### config.mk
export PLATFORM = asap7
export DESIGN_NAME = stream_to_axi_r
export DESIGN_NICKNAME = d
export VERILOG_FILES = /design/src/rtl/stream_to_axi_r.sv
export SDC_FILE = /design/constraint.sdc
export NUM_CORES = 1
export LEC_CHECK = 0
export ABC_CLOCK_PERIOD_IN_PS = 3560
export BUFFER_PORTS_ARGS = -buffer_cell BUFx2_ASAP7_75t_R
export CORE_UTILIZATION = 38
export CORNER = WC
export CTS_CLUSTER_DIAMETER = 25
export DETAILED_ROUTE_END_ITERATION = 10
export GPL_TIMING_DRIVEN = 0
export PLACE_DENSITY_LB_ADDON = 0.08
export SYNTH_ARGS = -nofsm -noshare
export SYNTH_HDL_FRONTEND = slang
export SYNTH_SLANG_ARGS = --single-unit
### constraint.sdc
# times in ps, capacitances in fF
create_clock -name clk -period 3560 [get_ports clk]
set_input_delay 534 -clock clk [delete_from_list [all_inputs] [get_ports clk]]
set_output_delay 534 -clock clk [all_outputs]
set_load 0.5 [all_outputs]
### src/rtl/stream_to_axi_r.sv
// stream_to_axi_r: turns header-framed stream packets into AXI read-data beats.
// A header carrying the accepted type opens a packet whose payload beats are
// forwarded as R beats under the header's rid; foreign packets are discarded
// and counted. R beats pass through a 2-entry FIFO so that s_ready depends
// only on registered state and never on AXIM_rready.
module stream_to_axi_r #(
  parameter int DATA_WIDTH = 128,
  parameter int ID_WIDTH = 32,
  parameter int USER_WIDTH = 64,
  parameter int STREAM_TYPE_WIDTH = 3,
  parameter logic [STREAM_TYPE_WIDTH-1:0] STREAM_TYPE = '0
) (
  input  logic                  clk,
  input  logic                  reset,
  input  logic                  s_valid,
  output logic                  s_ready,
  input  logic                  s_last,
  input  logic [DATA_WIDTH-1:0] s_data,
  output logic [ID_WIDTH-1:0]   AXIM_rid,
  output logic [DATA_WIDTH-1:0] AXIM_rdata,
  output logic [1:0]            AXIM_rresp,
  output logic                  AXIM_rlast,
  output logic [USER_WIDTH-1:0] AXIM_ruser,
  output logic                  AXIM_rvalid,
  input  logic                  AXIM_rready,
  output logic                  in_progress,
  output logic                  pkt_dropped,
  output logic [15:0]           drop_count
);

  localparam int ENTRY_W = ID_WIDTH + DATA_WIDTH + 3;

  typedef enum logic [1:0] {HDR, DATA, DROP} state_t;

  state_t                       state_reg, state_next;
  logic [ID_WIDTH-1:0]          rid_reg;
  logic                         ready_en_reg;
  logic [1:0]                   count_reg;
  logic                         wr_ptr_reg, rd_ptr_reg;
  logic [ENTRY_W-1:0]           fifo_mem [2];
  logic                         pkt_dropped_reg;
  logic [15:0]                  drop_count_reg;

  logic                         accept, pop, push, drop_done, type_match;
  logic [ENTRY_W-1:0]           push_entry;
  logic [STREAM_TYPE_WIDTH-1:0] hdr_type;
  logic [ID_WIDTH-1:0]          hdr_rid;

  // Header fields: type sits in the top bits, rid in the bottom bits.
  assign hdr_type   = s_data[DATA_WIDTH-1 -: STREAM_TYPE_WIDTH];
  assign hdr_rid    = s_data[ID_WIDTH-1:0];
  assign type_match = (hdr_type == STREAM_TYPE);

  // ready_en_reg holds s_ready low until the first edge after reset.
  assign s_ready = ready_en_reg && (count_reg != 2'd2);
  assign accept  = s_valid && s_ready;
  assign pop     = (count_reg != 2'd0) && AXIM_rready;

  // Next-state decode and R beat generation for each accepted stream beat.
  always_comb begin
    state_next = state_reg;
    push       = 1'b0;
    push_entry = '0;
    drop_done  = 1'b0;
    case (state_reg)
      HDR: begin
        if (accept) begin
          if (type_match) begin
            if (s_last) begin
              // Header-only packet: report it as an error beat with no data.
              push       = 1'b1;
              push_entry = {hdr_rid, {DATA_WIDTH{1'b0}}, 2'b10, 1'b1};
            end else begin
              state_next = DATA;
            end
          end else if (s_last) begin
            drop_done = 1'b1;
          end else begin
            state_next = DROP;
          end
        end
      end
      DATA: begin
        if (accept) begin
          push       = 1'b1;
          push_entry = {rid_reg, s_data, 2'b00, s_last};
          if (s_last) state_next = HDR;
        end
      end
      DROP: begin
        if (accept && s_last) begin
          drop_done  = 1'b1;
          state_next = HDR;
        end
      end
      default: state_next = HDR;
    endcase
  end

  // State register, header rid latch and the post-reset ready enable.
  always_ff @(posedge clk or posedge reset) begin
    if (reset) begin
      state_reg    <= HDR;
      rid_reg      <= '0;
      ready_en_reg <= 1'b0;
    end else begin
      state_reg    <= state_next;
      ready_en_reg <= 1'b1;
      if (state_reg == HDR && accept && type_match && !s_last) rid_reg <= hdr_rid;
    end
  end

  // Two-entry FIFO: writes go to the tail slot, so the head stays put while
  // the consumer stalls; push and pop together leave occupancy unchanged.
  always_ff @(posedge clk or posedge reset) begin
    if (reset) begin
      for (int i = 0; i < 2; i++) fifo_mem[i] <= '0;
      wr_ptr_reg <= 1'b0;
      rd_ptr_reg <= 1'b0;
      count_reg  <= 2'd0;
    end else begin
      if (push) begin
        fifo_mem[wr_ptr_reg] <= push_entry;
        wr_ptr_reg           <= ~wr_ptr_reg;
      end
      if (pop) rd_ptr_reg <= ~rd_ptr_reg;
      case ({push, pop})
        2'b10:   count_reg <= count_reg + 2'd1;
        2'b01:   count_reg <= count_reg - 2'd1;
        default: count_reg <= count_reg;
      endcase
    end
  end

  // Drop pulse lands the cycle after the discarding beat; counter saturates.
  always_ff @(posedge clk or posedge reset) begin
    if (reset) begin
      pkt_dropped_reg <= 1'b0;
      drop_count_reg  <= 16'd0;
    end else begin
      pkt_dropped_reg <= drop_done;
      if (drop_done && drop_count_reg != 16'hFFFF) drop_count_reg <= drop_count_reg + 16'd1;
    end
  end

  assign {AXIM_rid, AXIM_rdata, AXIM_rresp, AXIM_rlast} = fifo_mem[rd_ptr_reg];
  assign AXIM_ruser  = '0;
  assign AXIM_rvalid = (count_reg != 2'd0);
  assign in_progress = (state_reg == DATA) || (state_reg == DROP);
  assign pkt_dropped = pkt_dropped_reg;
  assign drop_count  = drop_count_reg;

endmodule

==> flow_metrics.py, run 1 <==
metrics = {
    "run_status": {
        "outcome": "finished, final reports clean",
    },
    "final_layout": {
        "fin_util_pct": 47.2,
        "drive_above_1_share_pct": 38.1,
        "layout_common_cells": "BUFx2, TIEHIx1, INVx1, DFFASRHQNx1, AO32x1",
        "largest_reg_flops": 324,
        "nNetsFinal": 2991,
        "fillers": 4111,
        "layout_commonest_cell": "BUFx2",
        "n_antenna_cell": 0,
        "area_growth_pct": 22.2,
    },
    "worst_setup_path": {
        "rrSetupSlack_ps": 2963,
        "start_kind": "flip-flop",
        "worstPathArrival_ps": 546,
        "end_kind": "primary output",
        "cp_data_required_time_ps": 3026,
        "rr_worst_depth": 6,
        "path_max_fanout": 10,
        "worstSetupPathType": "reg -> out",
        "timing.rr.end": "fifo_mem[193]",
        "reg2reg_from": "wr_ptr_reg",
    },
    "pwr": {
        "power_density_nw_per_um2": 867,
        "switching_power_mw": 0.112,
        "p_seq_share_pct": 26.2,
        "pwr-share-comb_pct": 47.7,
        "switching_share_pct": 37.0,
        "clkPwrFrac_pct": 26.1,
        "p_leak_nw": 3740,
        "vdd_drop_max_mv": 0.450,
        "p_int_mw": 0.186,
    },
    "timing": {
        "fmax_mhz": 926,
        "skew_ps": 15.4,
        "rsz0062_at_grt": "false",
        "whs_ps": 85.9,
        "finalCritPeriodShare_pct": 30.3,
        "slew_headroom_pct": 33.3,
        "min_period_ps": 1080,
        "final_max_slew_viol_count": 0,
        "setup_violations": 0,
        "hold_viol_final": 0,
        "worst_pin_slew_ps": 214,
        "final.setup.tns_ps": 0,
    },
    "die": {
        "die_x_um": 29.3,
        "die_height_um": 29.3,
        "top_level_ports": 380,
        "initial_core_util_pct": 38.6,
        "rows": 100,
        "die-area_sq_um": 861,
        "core_sq_um": 736,
    },
    "drt": {
        "wl_m4_um": 834,
        "wl_m2_um": 3100,
        "drc": 0,
        "vias_per_cell": 6.90,
        "final_antenna_net_count": 0,
        "wl_um": 7930,
        "drt_iter0_markers": 568,
        "m3_length_um": 3660,
        "vias": 21571,
        "wl_per_cell_um": 2.54,
        "dr.pass1.iters": 4,
    },
    "clocking": {
        "post_cts_resize_count": 0,
        "cts-buffers-inserted": 24,
        "cts_setup_buffers": 0,
        "cts_sinks": 380,
        "clock_path_buffers": 3,
        "path_clk_slew_ps": 24,
        "cts_htree_levels": 1,
        "tritoncts": "built",
        "cts_root_buffer": "BUFx8",
        "holdBufCountCts": 0,
        "clock_latency_ps": 138,
    },
    "yosys": {
        "syn_avg_cell_area_sq_um": 0.138,
        "ys_seq_area_share_pct": 50.7,
        "ys_ff_latch": 380,
        "synthFlopType": "DFFASRHQNx1",
        "synth_top_area_share_pct": 50.7,
        "yosysTopAreaCell": "DFFASRHQNx1",
        "syn_inst": 2062,
        "ys_async_sr_fraction_pct": 100,
        "synthesis.area_sq_um": 284,
        "ys_types": 37,
        "ys_warn_count": 1,
        "synthTopCellsByArea": "DFFASRHQNx1, BUFx2, AO32x1, OA21x2, INVx1",
    },
    "hold_path": {
        "hold-path-endpoint": "drop_count[15]",
        "hold_depth": 1,
        "min_from": "drop_count[15]",
        "holdCritPathClass": "reg -> reg",
    },
    "placed_design": {
        "gp_congestion": 0.561,
        "portBuffers": 314,
        "hpwl_um": 5780,
    },
    "global_route": {
        "grt_usage_pct": 10.8,
        "grt_pass1_wl_um": 11600,
        "grt_max_degree": 38,
        "grt_pass1_vias": 19549,
        "grt_overflow": 0,
    },
    "job": {
        "drv_cap": 0,
    },
}
[synth_stat cells (8+ instances only)]
master	instances
OR2x2	32
NAND2x1	169
INVx1	381
BUFx3	8
AO22x1	62
DFFASRHQNx1	380
AO32x1	288
OA21x2	197
BUFx2	464
[stage by stage]
step	cells	cell area [sq um]	power [mW]	setup slack [ps]
3_5_place_dp	3083	338	0.225	2548
3_3_place_gp	3071	334	0.225	489
5_1_grt	3124	347	0.315	2455
6_report	3124	347	0.301	2480
4_1_cts	3124	347	0.304	2475
2_1_floorplan	2506	304	0.171	1166
[power by group through the flow]
stage / Combinational, mW / Sequential (mW) / Clock [mW]
after floorplan: 0.0910 / 0.0805 / 0
after global placement: 0.143 / 0.0812 / 0
after detailed placement: 0.145 / 0.0805 / 0
after CTS: 0.145 / 0.0791 / 0.0798
after global routing: 0.152 / 0.0794 / 0.0829
final: 0.144 / 0.0790 / 0.0785
[how the worst max path moves through the flow]
stage	start	endpoint	slack, ps	cells past startpoint
after global placement	reset	pkt_dropped	489	2
after CTS	rd_ptr_reg	AXIM_rid[0]	2475	6
after detailed placement	s_data[125]	fifo_mem[168]	2548	8
after global routing	rd_ptr_reg	AXIM_rdata[29]	2455	6
final	rd_ptr_reg	AXIM_rdata[123]	2480	6
after floorplan	reset	count_reg[0]	1166	1
[critical path, cell delays in order (launching register included)]
cell         delay, ps
DFFASRHQNx1         84
BUFx2               64
BUFx2               72
BUFx2               77
NAND2x1             36
OA21x2              39
BUFx2               28
[cell type report]
cell class	instances	area, sq um	share of cell area, %
Multi-Input combinational cell	826	88.9	25.6
Sequential cell	380	144	41.5
Timing Repair Buffer	326	26.7	7.70
Inverter	382	16.8	4.83
Clock buffer	37	9.26	2.67
Tie cell	446	19.5	5.62
Clock inverter	4	0.321	0.0923
Buffer	472	34.5	9.94
Tap cell	251	7.32	2.11
[routing by layer]
| layer | track usage, % | vias to the layer above |
|---|---|---|
| M7 | 0 | - |
| M6 | 0 | 0 |
| M5 | 2.71 | 4 |
| M3 | 20.8 | 1364 |
| M4 | 3.31 | 261 |
| M1 | - | 7743 |
| M2 | 26.2 | 12199 |
[kinds of logic after synthesis]
kind of cell | after synthesis | synth area share, %
other | 2 | 0.0308
XOR/XNOR | 16 | 0.939
AND/OR/NAND/NOR | 243 | 7.74
flip-flops | 380 | 50.7
AO/OA/AOI/OAI | 567 | 22.6
buffers and inverters | 854 | 18.0
Note: power is estimated with default switching activity, not from simulation.
==> inputs of run 2 (changes only) <==
ABC_CLOCK_PERIOD_IN_PS = 1030   (was 3560)
clock period = 1030 ps   (was 3560 ps; I/O delays follow)
==> run 2 against run 1 <==
  * First-iteration DRC count decreased by 11%
  * Clock-buffer cell count increased by 3
  * Sequential power increased to 3.4 times the previous value
  * Largest cell class unchanged
  * Critical path type unchanged
  * Global-route usage decreased by 0.066 points
==> flow_metrics.py, run 2 (same netlist as run 1, synthesis figures left out) <==
metrics = {
    "drt": {
        "wl_um": 7930,
        "wl_per_cell_um": 2.54,
        "vias": 21747,
        "dr.pass1.iters": 4,
        "final_antenna_net_count": 0,
        "drc": 0,
        "vias_per_cell": 6.97,
        "drt_iter0_markers": 503,
    },
    "final_layout": {
        "largest_reg_flops": 324,
        "drive_above_1_share_pct": 38.0,
        "fillers": 4115,
        "area_growth_pct": 21.8,
        "nNetsFinal": 2983,
        "n_antenna_cell": 0,
        "layout_common_cells": "BUFx2, TIEHIx1, INVx1, DFFASRHQNx1, AO32x1",
        "final_area_sq_um": 346,
        "fin_util_pct": 47.0,
        "layoutNonFillerInstCount": 3119,
        "layout_commonest_cell": "BUFx2",
    },
    "worst_setup_path": {
        "cp_data_required_time_ps": 876,
        "path_max_fanout": 10,
        "worstSetupPathType": "reg -> out",
        "start_kind": "flip-flop",
        "end_kind": "primary output",
        "rrSetupSlack_ps": 422,
        "worstPathArrival_ps": 536,
    },
    "global_route": {
        "grt_usage_pct": 10.7,
        "grt_overflow": 0,
        "grt_pass1_wl_um": 11600,
        "grt_max_degree": 88,
        "grt_pass1_vias": 19596,
    },
    "pwr": {
        "p_total_mw": 1.04,
        "p_int_mw": 0.653,
        "switching_power_mw": 0.385,
        "power_density_nw_per_um2": 3010,
        "pwr-share-comb_pct": 46.7,
        "clkPwrFrac_pct": 27.3,
        "vdd_drop_max_mv": 1.69,
        "p_leak_nw": 3720,
        "p_seq_share_pct": 26.0,
        "switching_share_pct": 37.0,
    },
    "clocking": {
        "cts-buffers-inserted": 24,
        "tritoncts": "built",
        "cts_htree_levels": 1,
        "cts_root_buffer": "BUFx8",
        "holdBufCountCts": 0,
        "clock_latency_ps": 138,
        "cts_setup_buffers": 0,
        "post_cts_resize_count": 0,
        "cts_sinks": 380,
        "path_clk_slew_ps": 24,
        "clock_path_buffers": 3,
    },
    "timing": {
        "worst_pin_slew_ps": 217,
        "fmax_mhz": 1450,
        "final.setup.tns_ps": 0,
        "final_max_slew_viol_count": 0,
        "slew_headroom_pct": 32.1,
        "hold_viol_final": 0,
        "skew_ps": 15.1,
        "min_period_ps": 691,
        "rsz0062_at_grt": "false",
        "setup_violations": 0,
        "setup_ws_ps": 339,
        "whs_ps": 40.4,
        "finalCritPeriodShare_pct": 67.1,
    },
    "run_status": {
        "outcome": "finished, final reports clean",
    },
    "hold_path": {
        "holdCritPathClass": "in -> async",
    },
    "die": {
        "die-area_sq_um": 861,
        "die_height_um": 29.3,
        "core_sq_um": 736,
        "initial_core_util_pct": 38.6,
        "die_x_um": 29.3,
        "rows": 100,
        "top_level_ports": 380,
    },
    "job": {
        "drv_cap": 0,
    },
    "placed_design": {
        "pre_cts_ws_ps": 397,
        "portBuffers": 314,
        "dpl_cell_area_sq_um": 336,
        "dp_cells": 3075,
        "gp_congestion": 0.565,
        "hpwl_um": 5680,
    },
}
run 2: final timing paths:
path / to / start / depth (start not counted)
max: AXIM_rdata[29] / rd_ptr_reg / 6
min: fifo_mem[284] / reset / 2
max reg2reg: fifo_mem[171] / wr_ptr_reg / 6
min reg2reg: drop_count[15] / drop_count[15] / 1
max in group asynchronous: fifo_mem[228] / reset / 4
min in group clk: fifo_mem[162] / s_data[31] / 3
run 2: layout make-up:
type | count | area [sq um] | share of cell area (%)
clock inverter | 4 | 0.321 | 0.0927
sequential | 380 | 144 | 41.6
timing repair buffer | 318 | 24.6 | 7.12
tie | 446 | 19.5 | 5.64
tap | 251 | 7.32 | 2.11
clock buffer | 40 | 10.0 | 2.90
buffer | 472 | 34.5 | 9.97
multi-input combinational | 826 | 88.9 | 25.7
inverter | 382 | 16.9 | 4.87
run 2: power by group through the flow:
stage / clock (mW) / combinational, mW / sequential (mW)
after floorplan: 0 / 0.309 / 0.275
after global routing: 0.299 / 0.516 / 0.273
after global placement: 0 / 0.489 / 0.277
after CTS: 0.288 / 0.493 / 0.271
after detailed placement: 0 / 0.491 / 0.276
final: 0.284 / 0.487 / 0.271
run 2: worst max-delay path, cell delays in order (launching register included):
cell and delay, ps:
DFFASRHQNx1 85, BUFx2 61, BUFx2 69, BUFx2 76
NAND2x1 35, OA21x2 36, BUFx2 34
run 2: routing by layer:
metal	GRT usage [%]	vias to the layer above	part of all wire, %	routed length, um
M7	0	-	0	0
M6	0	0	0	0
M5	2.55	0	3.9	306
M4	3.53	240	11	883
M3	21.2	1446	47	3710
M2	25.4	12333	38	3020
M1	-	7728	-	-
